File: config.mk
export PLATFORM = ihp-sg13g2
export DESIGN_NAME = aes_bist_engine
export DESIGN_NICKNAME = d
export VERILOG_FILES = /design/src/rtl/aes_bist_engine.sv
export SDC_FILE = /design/constraint.sdc
export NUM_CORES = 1
export LEC_CHECK = 0
export BUFFER_PORTS_ARGS = -buffer_cell sg13g2_buf_2
export CORE_MARGIN = 20
export CORE_UTILIZATION = 57
export CTS_CLUSTER_SIZE = 4
export DETAILED_ROUTE_END_ITERATION = 8
export GPL_ROUTABILITY_DRIVEN = 0
export MAX_ROUTING_LAYER = Metal4
export PLACE_DENSITY = 0.93
export SLEW_MARGIN = 20
export SYNTH_ARGS = -nofsm -noshare
export SYNTH_HDL_FRONTEND = slang
export SYNTH_SLANG_ARGS = --single-unit
File: constraint.sdc
create_clock -name clk -period 1.55 [get_ports clk]
set_clock_uncertainty 0.2 [all_clocks]
set_input_delay 0 -clock clk [delete_from_list [all_inputs] [get_ports clk]]
set_output_delay 0 -clock clk [all_outputs]
set_load 0.03 [all_outputs]
File: src/rtl/aes_bist_engine.sv
// -----------------------------------------------------------------------------
// aes_bist_engine
//
// Built-in self-test engine for the 8-bit AES core. A seeded Galois LFSR
// supplies key/data bytes for N_PATTERNS blocks of BLOCK_BYTES load cycles
// each. Every byte the core returns is compacted into a MISR that uses the
// same polynomial as the LFSR. At the end of the run the MISR is compared
// against GOLDEN_SIG.
//
// Optional feature (define the macro to enable it):
//   BIST_TIMEOUT_EN - a per-block WAIT watchdog. If core_done has not been
//                     seen after TIMEOUT cycles in WAIT, the run ends with
//                     timeout=1 and pass=0. Without the macro there is no
//                     watchdog and timeout is tied low.
//
// Ports:
//   clk, rst           clock; synchronous active-high reset
//   start, abort       start a run (sampled only in IDLE/DONE); cancel a run
//   bist_active, busy  high while a run is in progress (not IDLE/DONE)
//   core_rst           one-cycle reset pulse to the AES core
//   core_key, core_din registered stimulus bytes (zero outside LOAD)
//   core_dout          response byte from the core
//   core_valid         core_dout is valid
//   core_done          the core has finished its block
//   done, pass         run finished / signature matched with no timeout
//   timeout            a block's WAIT phase exceeded TIMEOUT cycles
//   signature          live MISR value
//   pattern_cnt        number of completed blocks
// -----------------------------------------------------------------------------
module aes_bist_engine #(
  parameter int              LANE_W      = 8,
  parameter int              SIG_W       = 32,
  parameter logic [SIG_W-1:0] POLY       = 32'h0040_0007,
  parameter logic [SIG_W-1:0] SEED       = 32'hACE1_5EED,
  parameter int              N_PATTERNS  = 64,
  parameter int              BLOCK_BYTES = 16,
  parameter logic [SIG_W-1:0] GOLDEN_SIG = 32'h0,
  parameter int              TIMEOUT     = 1024,
  localparam int             PCW         = $clog2(N_PATTERNS + 1)
) (
  input  logic              clk,
  input  logic              rst,
  input  logic              start,
  input  logic              abort,
  output logic              bist_active,
  output logic              core_rst,
  output logic [LANE_W-1:0] core_key,
  output logic [LANE_W-1:0] core_din,
  input  logic [LANE_W-1:0] core_dout,
  input  logic              core_valid,
  input  logic              core_done,
  output logic              busy,
  output logic              done,
  output logic              pass,
  output logic              timeout,
  output logic [SIG_W-1:0]  signature,
  output logic [PCW-1:0]    pattern_cnt
);

  localparam int BCW = $clog2(BLOCK_BYTES + 1);

  localparam logic [2:0] S_IDLE  = 3'd0;
  localparam logic [2:0] S_CRST  = 3'd1;
  localparam logic [2:0] S_LOAD  = 3'd2;
  localparam logic [2:0] S_WAIT  = 3'd3;
  localparam logic [2:0] S_CHECK = 3'd4;
  localparam logic [2:0] S_DONE  = 3'd5;

  logic [2:0]       state;
  logic [SIG_W-1:0] lfsr;
  logic [SIG_W-1:0] misr;
  logic [BCW-1:0]   byte_cnt;

  // One Galois shift; the LFSR uses it directly, the MISR adds the input byte.
  function automatic logic [SIG_W-1:0] galois_step(input logic [SIG_W-1:0] v);
    return {v[SIG_W-2:0], 1'b0} ^ (v[SIG_W-1] ? POLY : '0);
  endfunction

`ifdef BIST_TIMEOUT_EN
  localparam int TCW = $clog2(TIMEOUT + 1);
  logic [TCW-1:0] wait_cnt;
  logic           timeout_hit;
  assign timeout = timeout_hit;
`else
  assign timeout = 1'b0;
`endif

  assign bist_active = (state != S_IDLE) && (state != S_DONE);
  assign busy        = bist_active;
  assign signature   = misr;

  // NOTE: all state in this block uses non-blocking assignments so every
  // right-hand side sees the pre-edge value; blocking here would make the
  // LFSR/MISR updates depend on statement order.
  always_ff @(posedge clk) begin
    if (rst) begin
      state       <= S_IDLE;
      lfsr        <= SEED;
      misr        <= '0;
      byte_cnt    <= '0;
      pattern_cnt <= '0;
      core_rst    <= 1'b0;
      core_key    <= '0;
      core_din    <= '0;
      done        <= 1'b0;
      pass        <= 1'b0;
`ifdef BIST_TIMEOUT_EN
      wait_cnt    <= '0;
      timeout_hit <= 1'b0;
`endif
    end else begin
      // NOTE: core_rst defaults low every cycle, so each branch that raises
      // it produces exactly a one-cycle pulse.
      core_rst <= 1'b0;
      if (abort && state != S_IDLE) begin
        // Abort wins over everything; the signature is left for debug.
        state    <= S_IDLE;
        core_rst <= 1'b1;
        core_key <= '0;
        core_din <= '0;
        done     <= 1'b0;
        pass     <= 1'b0;
      end else begin
        case (state)
          S_IDLE, S_DONE: begin
            if (start) begin
              state       <= S_CRST;
              core_rst    <= 1'b1;
              lfsr        <= SEED;
              misr        <= '0;
              pattern_cnt <= '0;
              done        <= 1'b0;
              pass        <= 1'b0;
`ifdef BIST_TIMEOUT_EN
              timeout_hit <= 1'b0;
`endif
            end
          end
          S_CRST: begin
            // Preload the first byte so it is on the pins in the first LOAD cycle.
            core_key <= lfsr[LANE_W-1:0];
            core_din <= lfsr[2*LANE_W-1:LANE_W];
            lfsr     <= galois_step(lfsr);
            byte_cnt <= '0;
            state    <= S_LOAD;
          end
          S_LOAD: begin
            if (byte_cnt == BCW'(BLOCK_BYTES - 1)) begin
              core_key <= '0;
              core_din <= '0;
              state    <= S_WAIT;
`ifdef BIST_TIMEOUT_EN
              wait_cnt <= '0;
`endif
            end else begin
              core_key <= lfsr[LANE_W-1:0];
              core_din <= lfsr[2*LANE_W-1:LANE_W];
              lfsr     <= galois_step(lfsr);
              byte_cnt <= byte_cnt + 1'b1;
            end
          end
          S_WAIT: begin
            if (core_valid)
              misr <= galois_step(misr) ^ SIG_W'(core_dout);
            if (core_done) begin
              pattern_cnt <= pattern_cnt + 1'b1;
              if (pattern_cnt == PCW'(N_PATTERNS - 1)) begin
                state <= S_CHECK;
              end else begin
                // LFSR keeps running across blocks; only start reseeds it.
                state    <= S_CRST;
                core_rst <= 1'b1;
              end
            end
`ifdef BIST_TIMEOUT_EN
            else if (wait_cnt == TCW'(TIMEOUT)) begin
              timeout_hit <= 1'b1;
              state       <= S_CHECK;
            end else begin
              wait_cnt <= wait_cnt + 1'b1;
            end
`endif
          end
          S_CHECK: begin
            pass  <= (misr == GOLDEN_SIG) && !timeout;
            done  <= 1'b1;
            state <= S_DONE;
          end
          default: state <= S_IDLE;
        endcase
      end
    end
  end

endmodule

## Yosys cells after proc, flatten, opt, wreduce, memory -nomap -nowiden

Cells that the tools add are included.

- $add $sub $neg: 2
- Bitwise operators: 4
- Reductions and logical operators: 17
- Mux-type cells: 30
- Equal/unequal tests: 13

Operators with widths:

| cell | count |
|---|---|
| two-way mux 32 bit | 4 |
| case mux 32 bit (3 select lines) | 1 |
| case mux 32 bit (2 select lines) | 1 |
| XOR 32 x 23 -> 32 bit | 2 |
| two-way mux 23 bit | 2 |
| zero test 32 bit | 1 |
| case mux 8 bit (2 select lines) | 2 |
| XOR 32 x 8 -> 32 bit | 1 |
| two-way mux 8 bit | 2 |
| case mux 3 bit (5 select lines) | 1 |
| two-way mux 7 bit | 2 |
| case mux 7 bit (2 select lines) | 1 |
| two-way mux 3 bit | 4 |
| AND reduction 4 bit | 3 |
| != test 2 bit, second input constant | 5 |
| case mux 5 bit (2 select lines) | 1 |
| adder 7 x 1 -> 7 bit, second input constant | 1 |
| equality test 7 x 6 -> 1 bit, second input constant | 1 |
| equality test 3 x 2 -> 1 bit, second input constant | 2 |
| equality test 3 bit, second input constant | 2 |
| case mux 1 bit (2 select lines) | 3 |
| AND reduction 3 bit | 2 |
| nonzero test 2 bit | 3 |
| nonzero test 3 bit | 2 |
| 11 further kinds | 17 |

- Logic and storage cells: 76
- Flip-flop bits (word level): 98
- Input port bits: 14
- Output and inout bits: 61

## Longest topological paths before layout

Gate-level depths: netlist (run 1).

- Depth in word-level cells: 5
- Gate-level depth with buffers: 8
- Mapped depth without buffers: 5

## Least setup slack after synthesis (run 1)

No wires, ideal clock.

- Kind: reg2reg
- From: register pattern_cnt[1]
- To: register state[0]
- Path buffers: 1
- Setup time: 0.138 ns
- Clock period less this slack: 1.365 ns
- Data required time: 1.212 ns
- Path slack: 0.185 ns
- Arrival time: 1.027 ns
- Stages on the path, launching flop included: 7
- Cells stage by stage: dfrbpq_1 > and3_1 > buf_1 > and4_1 > nor2b_1 > a21o_1 > a221oi_1

- Longest elaborated chain between the ends: 4

Ends and longest elaborated chain:

| element | line | RTL |
|---|---|---|
| from (decl) | 57 | `output logic [PCW-1:0] pattern_cnt` |
| from (signal assigned) | 166 | `pattern_cnt <= pattern_cnt + 1'b1;` |
| equality test 7 x 6 -> 1 bit | 167 | `if (pattern_cnt == PCW'(N_PATTERNS - 1)) begin` |
| two-way mux 3 bit | 167 |  |
| two-way mux 3 bit | 165 | `if (core_done) begin` |
| case mux 3 bit (5 select lines) | 124 | `case (state)` |
| to (signal assigned) | 127 | `state <= S_CRST;` |
| to (signal assigned) | 168 | `state <= S_CHECK;` |
| to (signal assigned) | 171 | `state <= S_CRST;` |
| to (decl) | 69 | `logic [2:0] state;` |

Every way passes these cells. The select of a mux whose other input is x is not followed.
A chain may end at the register's enable or synchronous reset.

## Worst setup path after layout (run 1)

- From: register state[0]
- To: register lfsr[11]

- Longest elaborated chain between the ends: 4
- Elaborated cells between the ends (all ways): 13
- Those cells by class: eq/ne (5); mux (1); bitwise (1); reduce/logical (6)

Ends and longest elaborated chain:

| element | line | RTL |
|---|---|---|
| from (signal assigned) | 97 | `state <= S_IDLE;` |
| from (signal assigned) | 117 | `state <= S_IDLE;` |
| from (signal assigned) | 127 |  |
| equality test 3 bit, or another cell as far along | 124 |  |
| OR reduction 2 bit or logical AND 1 bit (tied branches) | 124, 115 |  |
| != test 2 bit (no line), or another cell as far along | -- |  |
| AND reduction 4 bit (no line) | -- |  |
| to (signal assigned) | 143 | `lfsr <= galois_step(lfsr);` |
| to (signal assigned) | 158 | `lfsr <= galois_step(lfsr);` |
| to (decl) | 70 | `logic [SIG_W-1:0] lfsr;` |

Several ways; a longest one is shown, not always the timed one.

==> results of run 1 <==
[state kept, by name, summed over array words and instances (netlist names)]
name / flops
core_din: 8
signature: 32
byte_cnt: 5
done: 1
pattern_cnt: 7
core_rst: 1
state: 3
lfsr: 32
core_key: 8
pass: 1
[logic make-up after synthesis]
logic type	after synthesis
other	2
DFF	98
muxes	4
xor gates and xnor gates	15
and+or+nand+nor	216
buffers and inverters	76
AOI/OAI and AO/OA	122
[stage by stage]
stage	instances	utilization [%]	instance area, sq um
after CTS	757	72.4	10900
after floorplan	630	-	9640
after global placement	714	68.0	10300
after detailed placement	714	68.0	10300
final	761	72.8	11000
after global routing	761	72.8	11000
[power breakdown]
part	switching (mW)	total [mW]	internal, mW
sequential	0.0822	3.69	3.61
clock	0.667	1.47	0.807
combinational	0.513	0.806	0.292
total	1.26	5.97	4.71
[routing by layer]
metal   vias to the layer above  wire, um
Metal5                        -         0
Metal4                        0      1420
Metal3                      241      7290
Metal2                     2076     10400
Metal1                     2231         -
[placed cells by master, fill, tap and decap left out, drive strengths merged, types with 12 or more instances in the layout]
master and count:
nor2 25, nand2 87, o21ai 24, tiehi 98, nand3 41, inv 47, buf 148, dfrbpq 98
a21oi 63, dlygate4sd3 12, a22oi 22
[critical path: cells and delay by family (launching register included)]
kind                   cells  cell delay (ns)
buffers and inverters      3             0.37
and+or+nand+nor            2             0.33
AOI/OAI and AO/OA          2             0.25
DFF                        1             0.22
[final timing paths]
path | startpoint | to | slack (ns)
max | state[0] | lfsr[11] | 0.05
min | core_valid | signature[20] | 0.08
max reg2reg | state[0] | lfsr[11] | 0.05
min reg2reg | byte_cnt[4] | byte_cnt[4] | 0.09
[layout make-up]
type	instances	share of cell area, %
Multi-Input combinational cell	357	30.9
Clock inverter	14	0.693
Tie cell	99	6.54
Timing Repair Buffer	143	12.9
Sequential cell	98	43.7
Clock buffer	17	3.57
Inverter	33	1.65
[timing repair]
| action | in CTS | in global routing |
|---|---|---|
| setup endpoints to repair | 9 | 52 |
| hold buffers | 12 | 0 |
| hold endpoints to repair | 74 | 0 |
| pin swaps | 1 | 4 |
| setup buffers | 0 | 4 |
| gates resized for setup | 4 | 13 |
==> summary.md, run 1 <==
| Metric | Value |
|---|---|
| Syn avg cell area | between 15 and 20 sq um |
| Simple-gate share of the synthesized area | between 20% and 30% |
| Worst skew pair latency | ~0.34 ns |
| Final Max Tran Viols | 0 |
| WHS Path Cells | 6 |
| Critical path cell sequence | buf_8 -> or3_1 -> a21o_1 -> nor3_2 -> buf_2 -> buf_2 -> a22oi_1 |
| Mapped Cells | between 500 and 600 |
| Hold crit path type | input port to flip-flop |
| Worst EP required | 1.56 ns |
| DIE AREA | about 27000 sq um |
| Die height | 165 um |
| Clock buffer depth | 2 |
| Xor-xnor portion of the synthesized cell area | under 10% |
| Routing usage on Metal4 | less than 1% |
| Fin worst setup slack | roughly 0.05 ns |
| Setup TNS | 0 ns |
| Row cnt | 32 |
| Share of cells above drive strength 1 | ~17% |
| Wire per inst | around 25 um |
| Area of the multi-input gates | 3400 sq um |
| Detailed-placement wirelength estimate | approximately 14000 um |
| Synth top area share | 53.7% |
| Top-count cell post-synth | dfrbpq_1 |
| Main area contributors after synthesis | dfrbpq_1 (54%), nand2_1 (6.8%), a21oi_1 (6.3%) |
| Root buf cell | buf_4 |
| Max stage delay cell, worst path | dfrbpq_2 |
| DR vias/cell | approximately 6.0 |
| First-pass GRT wire length | about 29000 um |
| Post-synth cell types | 37 |
| Most frequent CP cell | buf_2 |
| Initial Util | about 59% |
| Tapcells | 0 |
| Slew HR | a little under 90% |
| Metal3 GRT Util | 12.6% |
| Area leader, netlist | dfrbpq_1 |
| Clock slew at reported path FFs | ~0.04 ns |
| Cts bufs inserted | 17 |
| Most Crowded Layer GR | Metal2 |
| Pwr Density | ~540 nW/um^2 |
| DRT iter0 DRCs | around 340 |
| GRT Metal2 Usage | 26.6% |
| Pin count of the biggest net entering global routing | 17 |
| Outcome | complete, but fails checks |
| Final antenna-violating net count | 0 |
| Max-fanout violation count | 1 |
| Path depth of the worst reg2reg path | 7 |
| DRC viols | 0 |
| Min Hold Slack | around 0.075 ns |
| Grt total ovfl | 0 |
| Top FF cell, synth | dfrbpq_1 |
| Via count | roughly 4500 |
| Main combinational cell family by area after synthesis | simple AND/OR/NAND/NOR gates |
| Routed WL | between 15000 and 20000 um |
| Worst Setup End Kind | flip-flop |
| Worst Setup Start Kind | flip-flop |
| Period utilization | between 90% and 100% |
| Nets | approximately 760 |
| Core ar. | 15100 sq um |
| H-tree depth | 4 |
| Critical path class | flip-flop to flip-flop |
| Total power | around 6.0 mW |
| LEAKAGE | between 300 and 400 nW |
| Failing checks | max-fanout violations |
| Vias in the first global route | 4356 |
| Pre-CTS WS | between 0.002 and 0.003 ns |
| Die outline width | around 170 um |
| Compound-Gate Fraction of Synth Area | 13.5% |
| Endpoints failing setup | 0 |
| DRT Pass-1 Iters | 5 |
| Worst-Margin Slew | 0.315 ns |
| CP peak stage delay | between 0.2 and 0.25 ns |
| Inserted Diodes | 0 |
| Number of synthesized register bits | between 90 and 100 |
| Post-synthesis mux area share | less than 1% |
| Total GRT Usage | 13.1% |
| Fmax | approximately 670 MHz |
| Io pins | 75 |
| CTS tree | done |
| Num Clock Sinks | around 100 |
| Crit Path Max Fanout | 7 |
| Register area | slightly below 5000 sq um |
| Max Cap Viol | 0 |
| Hold Fails Final Rpt | 0 |
| Fillcell total | between 600 and 700 |
| Synth Cell Area | around 8900 sq um |
| Worst vdd ir | around 10 mV |
| CP arrival | between 1.5 and 2 ns |
| Yosys warns | 1 |
| Port buffer count | between 70 and 80 |
| Area Growth Syn to Fin | 23.0% |
| Top cell types by occurrence after synthesis | dfrbpq_1 (98), nand2_1 (84), a21oi_1 (62), nand3_1 (41), inv_1 (33) |
| Initial antenna violation count | 0 |
| Fin crit period | 1.50 ns |
| Register area share after synthesis | 53.7% |
Note: power is estimated with default switching activity, not from simulation.
==> run 2: changes to the inputs <==
- PLACE_DENSITY: 0.93 -> 0.82
- clock period: 1.55 -> 1.4 ns (I/O delays scaled with it)
==> summary.md, run 2 (synthesized netlist as in run 1, its figures left out) <==
| Metric | Value |
|---|---|
| Outcome | complete, but fails checks |
| Failing checks | max-fanout violations, negative setup slack |
| Max-fanout violation count | 1 (unchanged) |
| Placed cells | 744 (+4.2%) |
| Critical path cell sequence | buf_8 -> nor2b_2 -> a22oi_1 -> o21ai_1 -> buf_8 -> buf_2 -> nand3_1 -> a21oi_1 |
| Wire per inst | 23.2 um (-7.6%) |
| RSZ-0062 raised after global routing | true |
| Cts bufs inserted | 17 (unchanged) |
| Worst Setup SP | state[1] |
| Via count | 4500 (-1.1%) |
| Die outline width | 165 um (unchanged) |
| Io pins | 75 (unchanged) |
| Root buf cell | buf_4 |
| Num Clock Sinks | 98 (unchanged) |
| DRT iter0 DRCs | 327 (-3.0%) |
| Nets | 797 (+4.5%) |
| Min Hold Slack | 0.0153 ns (-0.0597 ns) |
| Critical path class | flip-flop to flip-flop |
| Final Max Tran Viols | 0 (unchanged) |
| LEAKAGE | 308 nW (-7.5%) |
| Critical R2R Capture | signature[18] |
| Setup TNS | -0.00138 ns (-0.00138 ns) |
| H-tree depth | 4 (unchanged) |
| CP peak stage delay | 0.23 ns (about the same) |
| Most frequent cells in the layout | tiehi (98), dfrbpq_1 (94), buf_2 (89) |
| Detailed-placement wirelength estimate | 13800 um (+0.77%) |
| Tapcells | 0 (unchanged) |
| Clock slew at reported path FFs | 0.04 ns (about the same) |
| Hold crit path type | input port to flip-flop |
| CTS tree | done |
| DIE AREA | 27300 sq um (unchanged) |
| Vias in the first global route | 4478 (+2.8%) |
| Worst Setup End Kind | flip-flop |
| DR vias/cell | 5.66 (-5.3%) |
| Reg2reg setup slack | -0.001 ns (-0.05 ns) |
| Worst EP required | 1.41 ns (-0.15 ns) |
| Fmax | 714 MHz (+7.0%) |
| First-pass GRT wire length | 28600 um (-3.1%) |
| Die height | 165 um (unchanged) |
| Pwr Density | 579 nW/um^2 (+6.6%) |
| Worst vdd ir | 15.7 mV (+55%) |
| Post-Layout Cell Count | 795 (+4.5%) |
| Max Cap Viol | 0 (unchanged) |
| Fin crit period | 1.40 ns (-0.0981 ns) |
| Hold Crit Start | rst |
| Area Growth Syn to Fin | 28.6% |
| Endpoints failing setup | 1 (+1) |
| Share of cells above drive strength 1 | 19.5% (+2.5 points) |
| Port buffer count | 73 (unchanged) |
| Clock buffer depth | 2 (unchanged) |
| Fin worst setup slack | -0.00138 ns (-0.0519 ns) |
| Row cnt | 32 (unchanged) |
| Initial Util | 59.2% (unchanged) |
| Most frequent CP cell | buf_8 |
| Pin count of the biggest net entering global routing | 17 (unchanged) |
| CP Depth | 8 (+1) |
| DRC viols | 0 (unchanged) |
| Crit Path Max Fanout | 7 (unchanged) |
| Total GRT Usage | 12.7% (-0.46 points) |
| Period utilization | 100% (+3.4 points) |
| Routed WL | 18400 um (-3.5%) |
| Crit path capture | signature[18] |
| Path depth of the worst reg2reg path | 8 (+1) |
| Worst-Margin Slew | 0.226 ns (-0.0892 ns) |
| Final antenna-violating net count | 0 (unchanged) |
| Worst Path Buf+Inv | 3 (unchanged) |
| CP arrival | 1.41 ns (-0.10 ns) |
| Worst Setup Start Kind | flip-flop |
| Inserted Diodes | 0 (unchanged) |
| Hold Fails Final Rpt | 0 (unchanged) |
| Core ar. | 15100 sq um (unchanged) |
| Max stage delay cell, worst path | dfrbpq_2 |
| RR Startpoint | state[1] |
| Slew HR | 91.0% (+3.6 points) |
| Top delay family on crit path | compound AO/OA/AOI/OAI gates |
| Grt total ovfl | 0 (unchanged) |
| Most common cell after layout, fill and taps aside | tiehi |
| Worst skew pair latency | 0.34 ns (about the same) |
| DRT Pass-1 Iters | 4 (-1) |
| Initial antenna violation count | 0 (unchanged) |
run 2: cell type report:
class | instances | area, sq um
Inverter | 33 | 181
Multi-Input combinational cell | 357 | 3480
Clock inverter | 14 | 76.2
Sequential cell | 98 | 4810
Timing Repair Buffer | 177 | 1830
Tie cell | 99 | 719
Fill cell | 619 | 3610
Clock buffer | 17 | 392
run 2: worst min-delay path, cell delays in order:
cell and delay [ns]:
dlygate4sd3_1 0.35, buf_2 0.12, a21oi_1 0.05
run 2: repair_timing:
item                                   4_1_cts  5_1_grt
resized for setup                            8       29
setup endpoints to repair                   47       93
setup buffers                                0        7
pin swaps                                    2       35
endpoints found under the hold margin       72        0
hold buffers                                14        0
run 2: through the flow:
step                worst slack [ns]  total power, mW  utilization (%)  area (sq um)
finish                      -0.00138             6.65             76.1         11500
global route                 -0.0629             6.88             76.1         11500
CTS                        -0.000398             6.61             74.9         11300
detailed placement           -0.0638             4.97             70.1         10600
global placement             -0.0313             4.93             70.1         10600
floorplan                     0.0355             4.71                -          9640
run 2: worst min path at each step:
| stage | endpoint | cells after the start |
|---|---|---|
| detailed placement | byte_cnt[2] | 2 |
| floorplan | core_rst | 2 |
| global route | byte_cnt[1] | 3 |
| CTS | byte_cnt[1] | 3 |
| finish | byte_cnt[1] | 3 |
| global placement | byte_cnt[3] | 2 |
run 2: layer usage:
metal   global-route usage [%]  wire length, um  vias up
Metal3                    12.7             7280      148
Metal4                       0              743        0
Metal2                    25.3            10400     2052
Metal5                       -                0        -
Metal1                       -                -     2300
run 2: power by group:
part	switching, mW	total [mW]	internal (mW)
clock	0.730	1.62	0.893
sequential	0.0819	4.08	3.99
combinational	0.566	0.950	0.384
==> run 3: changes to the inputs <==
- CORE_MARGIN: 20 -> 22
==> summary.md, run 3 (synthesized netlist as in run 1, its figures left out) <==
| Metric | Value |
|---|---|
| Metal3 GRT Util | 12.0% (-0.69 points) |
| Worst vdd ir | 12.3 mV (-21%) |
| Path depth of the worst reg2reg path | 7 (-1) |
| Hold Fails Final Rpt | 0 (unchanged) |
| Critical path class | flip-flop to flip-flop |
| Num Clock Sinks | 98 (unchanged) |
| DR vias/cell | 5.76 (+1.8%) |
| Clock slew at reported path FFs | 0.04 ns (about the same) |
| RSZ-0062 raised after global routing | true |
| DIE AREA | 28600 sq um (+4.9%) |
| First-pass GRT wire length | 28600 um (-0.10%) |
| Inserted Diodes | 0 (unchanged) |
| Share of cells above drive strength 1 | 19.5% (-0.045 points) |
| Die outline width | 169 um (+2.4%) |
| Core ar. | 15100 sq um (unchanged) |
| Max Cap Viol | 0 (unchanged) |
| CTS tree | done |
| Tapcells | 0 (unchanged) |
| Period utilization | 101% (+0.85 points) |
| Io pins | 75 (unchanged) |
| Reg2reg setup slack | -0.01 ns (about the same) |
| CP arrival | 1.43 ns (+0.02 ns) |
| RR Startpoint | state[1] |
| Endpoints failing setup | 7 (+6) |
| Grt total ovfl | 0 (unchanged) |
| Metal4 routed WL | 997 um (+34%) |
| Fin crit period | 1.41 ns (+0.0118 ns) |
| Most frequent cells in the layout | tiehi (98), dfrbpq_1 (96), buf_2 (86) |
| Most common cell after layout, fill and taps aside | tiehi |
| Final antenna-violating net count | 0 (unchanged) |
| Pwr Density | 578 nW/um^2 (-0.12%) |
| Worst Setup Start Kind | flip-flop |
| Worst Setup End Kind | flip-flop |
| DRT Pass-1 Iters | 5 (+1) |
| Fmax | 708 MHz (-0.84%) |
| Max-fanout violation count | 1 (unchanged) |
| Port buffer count | 73 (unchanged) |
| Die height | 169 um (+2.4%) |
| Metal3 wire length | 7370 um (+1.3%) |
| Most Crowded Layer GR | Metal2 |
| Root buf cell | buf_4 |
| Clock buffer depth | 2 (unchanged) |
| Core Util, Final | 77.1% (+1.0 points) |
| Cts bufs inserted | 17 (unchanged) |
| Placed cells | 746 (+0.27%) |
| Final Cell Area | 11600 sq um (+1.3%) |
| Post-Layout Cell Count | 802 (+0.88%) |
| Failing checks | max-fanout violations, negative setup slack |
| LEAKAGE | 303 nW (-1.8%) |
| Critical R2R Capture | lfsr[1] |
| Worst-Margin Slew | 0.235 ns (+0.00910 ns) |
| Row cnt | 32 (unchanged) |
| Initial antenna violation count | 0 (unchanged) |
| DRT Metal2 WL | 10400 um (-0.34%) |
| Worst EP required | 1.42 ns (about the same) |
| Total power | 6.73 mW (+1.2%) |
| H-tree depth | 4 (unchanged) |
| Detailed-placement wirelength estimate | 14000 um (+0.86%) |
| Hold Crit Start | core_valid |
| GRT Metal2 Usage | 23.7% (-1.6 points) |
| Wire per inst | 23.3 um (+0.82%) |
| Hold Path Sink | signature[30] |
| Total GRT Usage | 11.9% (-0.74 points) |
| Via count | 4622 (+2.7%) |
| Hold crit path type | input port to flip-flop |
| Setup TNS | -0.0441 ns (-0.0427 ns) |
| Initial Util | 59.2% (unchanged) |
| Slew HR | 90.6% (-0.36 points) |
| Vias in the first global route | 4450 (-0.63%) |
| Crit Path Max Fanout | 8 (+1) |
| Routed WL | 18700 um (+1.7%) |
| Final Max Tran Viols | 0 (unchanged) |
| Routing usage on Metal4 | 0.0475% (+0.047 points) |
| Pin count of the biggest net entering global routing | 17 (unchanged) |
| Outcome | complete, but fails checks |
| Area Growth Syn to Fin | 30.3% |
| Nets | 804 (+0.88%) |
| DRC viols | 0 (unchanged) |
| Dpl cell area | 10600 sq um (about the same) |
| Fin worst setup slack | -0.0132 ns (-0.0118 ns) |
| WHS Path Cells | 7 (+4) |
| Worst skew pair latency | 0.34 ns (about the same) |
| DRT iter0 DRCs | 283 (-13%) |
-- run 3: changes by cell type in the layout (fill, tap and decap cells not counted), sizes merged --
cell	previous run	this run
buf	180	189
dlygate4sd3	14	12
-- run 3: final cells by class --
type	instances	area, sq um
Clock buffer	17	392
Clock inverter	14	76.2
Fill cell	609	3460
Inverter	33	180
Multi-Input combinational cell	357	3450
Sequential cell	98	4800
Tie cell	99	719
Timing Repair Buffer	184	2020
-- run 3: per-stage QoR --
stage                     worst slack, ns  hold WS, ns
after floorplan                    0.0355      -0.0783
after CTS                         0.00631       0.0362
final                             -0.0132       0.0626
after detailed placement          -0.0274       0.0238
after global placement             0.0385       0.0267
after global routing              -0.0617       0.0379
-- run 3: critical path: stages (launching register included) --
cell and delay (ns):
dfrbpq_2 0.21, buf_8 0.09, or3_1 0.14, a21o_1 0.15, nor3_2 0.17, buf_2 0.16, and2_1 0.11, a21o_1 0.07
-- run 3: how the worst max path moves through the flow --
stage / startpoint / endpoint / slack (ns) / cells past startpoint
after floorplan: pattern_cnt[1] / state[0] / 0.04 / 6
after global placement: state[0] / signature[3] / 0.04 / 8
after detailed placement: state[1] / lfsr[6] / -0.03 / 8
after CTS: state[1] / lfsr[13] / 0.006 / 7
after global routing: state[1] / signature[13] / -0.06 / 8
final: state[1] / lfsr[1] / -0.01 / 7
-- run 3: what timing repair did --
item / in CTS / in global routing
endpoints found under the setup margin: 49 / 68
setup buffers: 4 / 9
pin swaps: 6 / 31
hold buffers: 12 / 0
endpoints found under the hold margin: 76 / 0
cloned: 0 / 0
gates resized for setup: 10 / 39
-- run 3: power breakdown --
group / switching (mW) / internal [mW] / total [mW]
registers: 0.0825 / 3.99 / 4.08
logic: 0.584 / 0.448 / 1.03
clock network: 0.728 / 0.893 / 1.62
total: 1.40 / 5.33 / 6.73
-- run 3: per-layer routing --
metal / up-vias / share of wire, %
Metal5: - / 0
Metal2: 2122 / 55
Metal3: 188 / 39
Metal1: 2312 / -
Metal4: 0 / 5.3
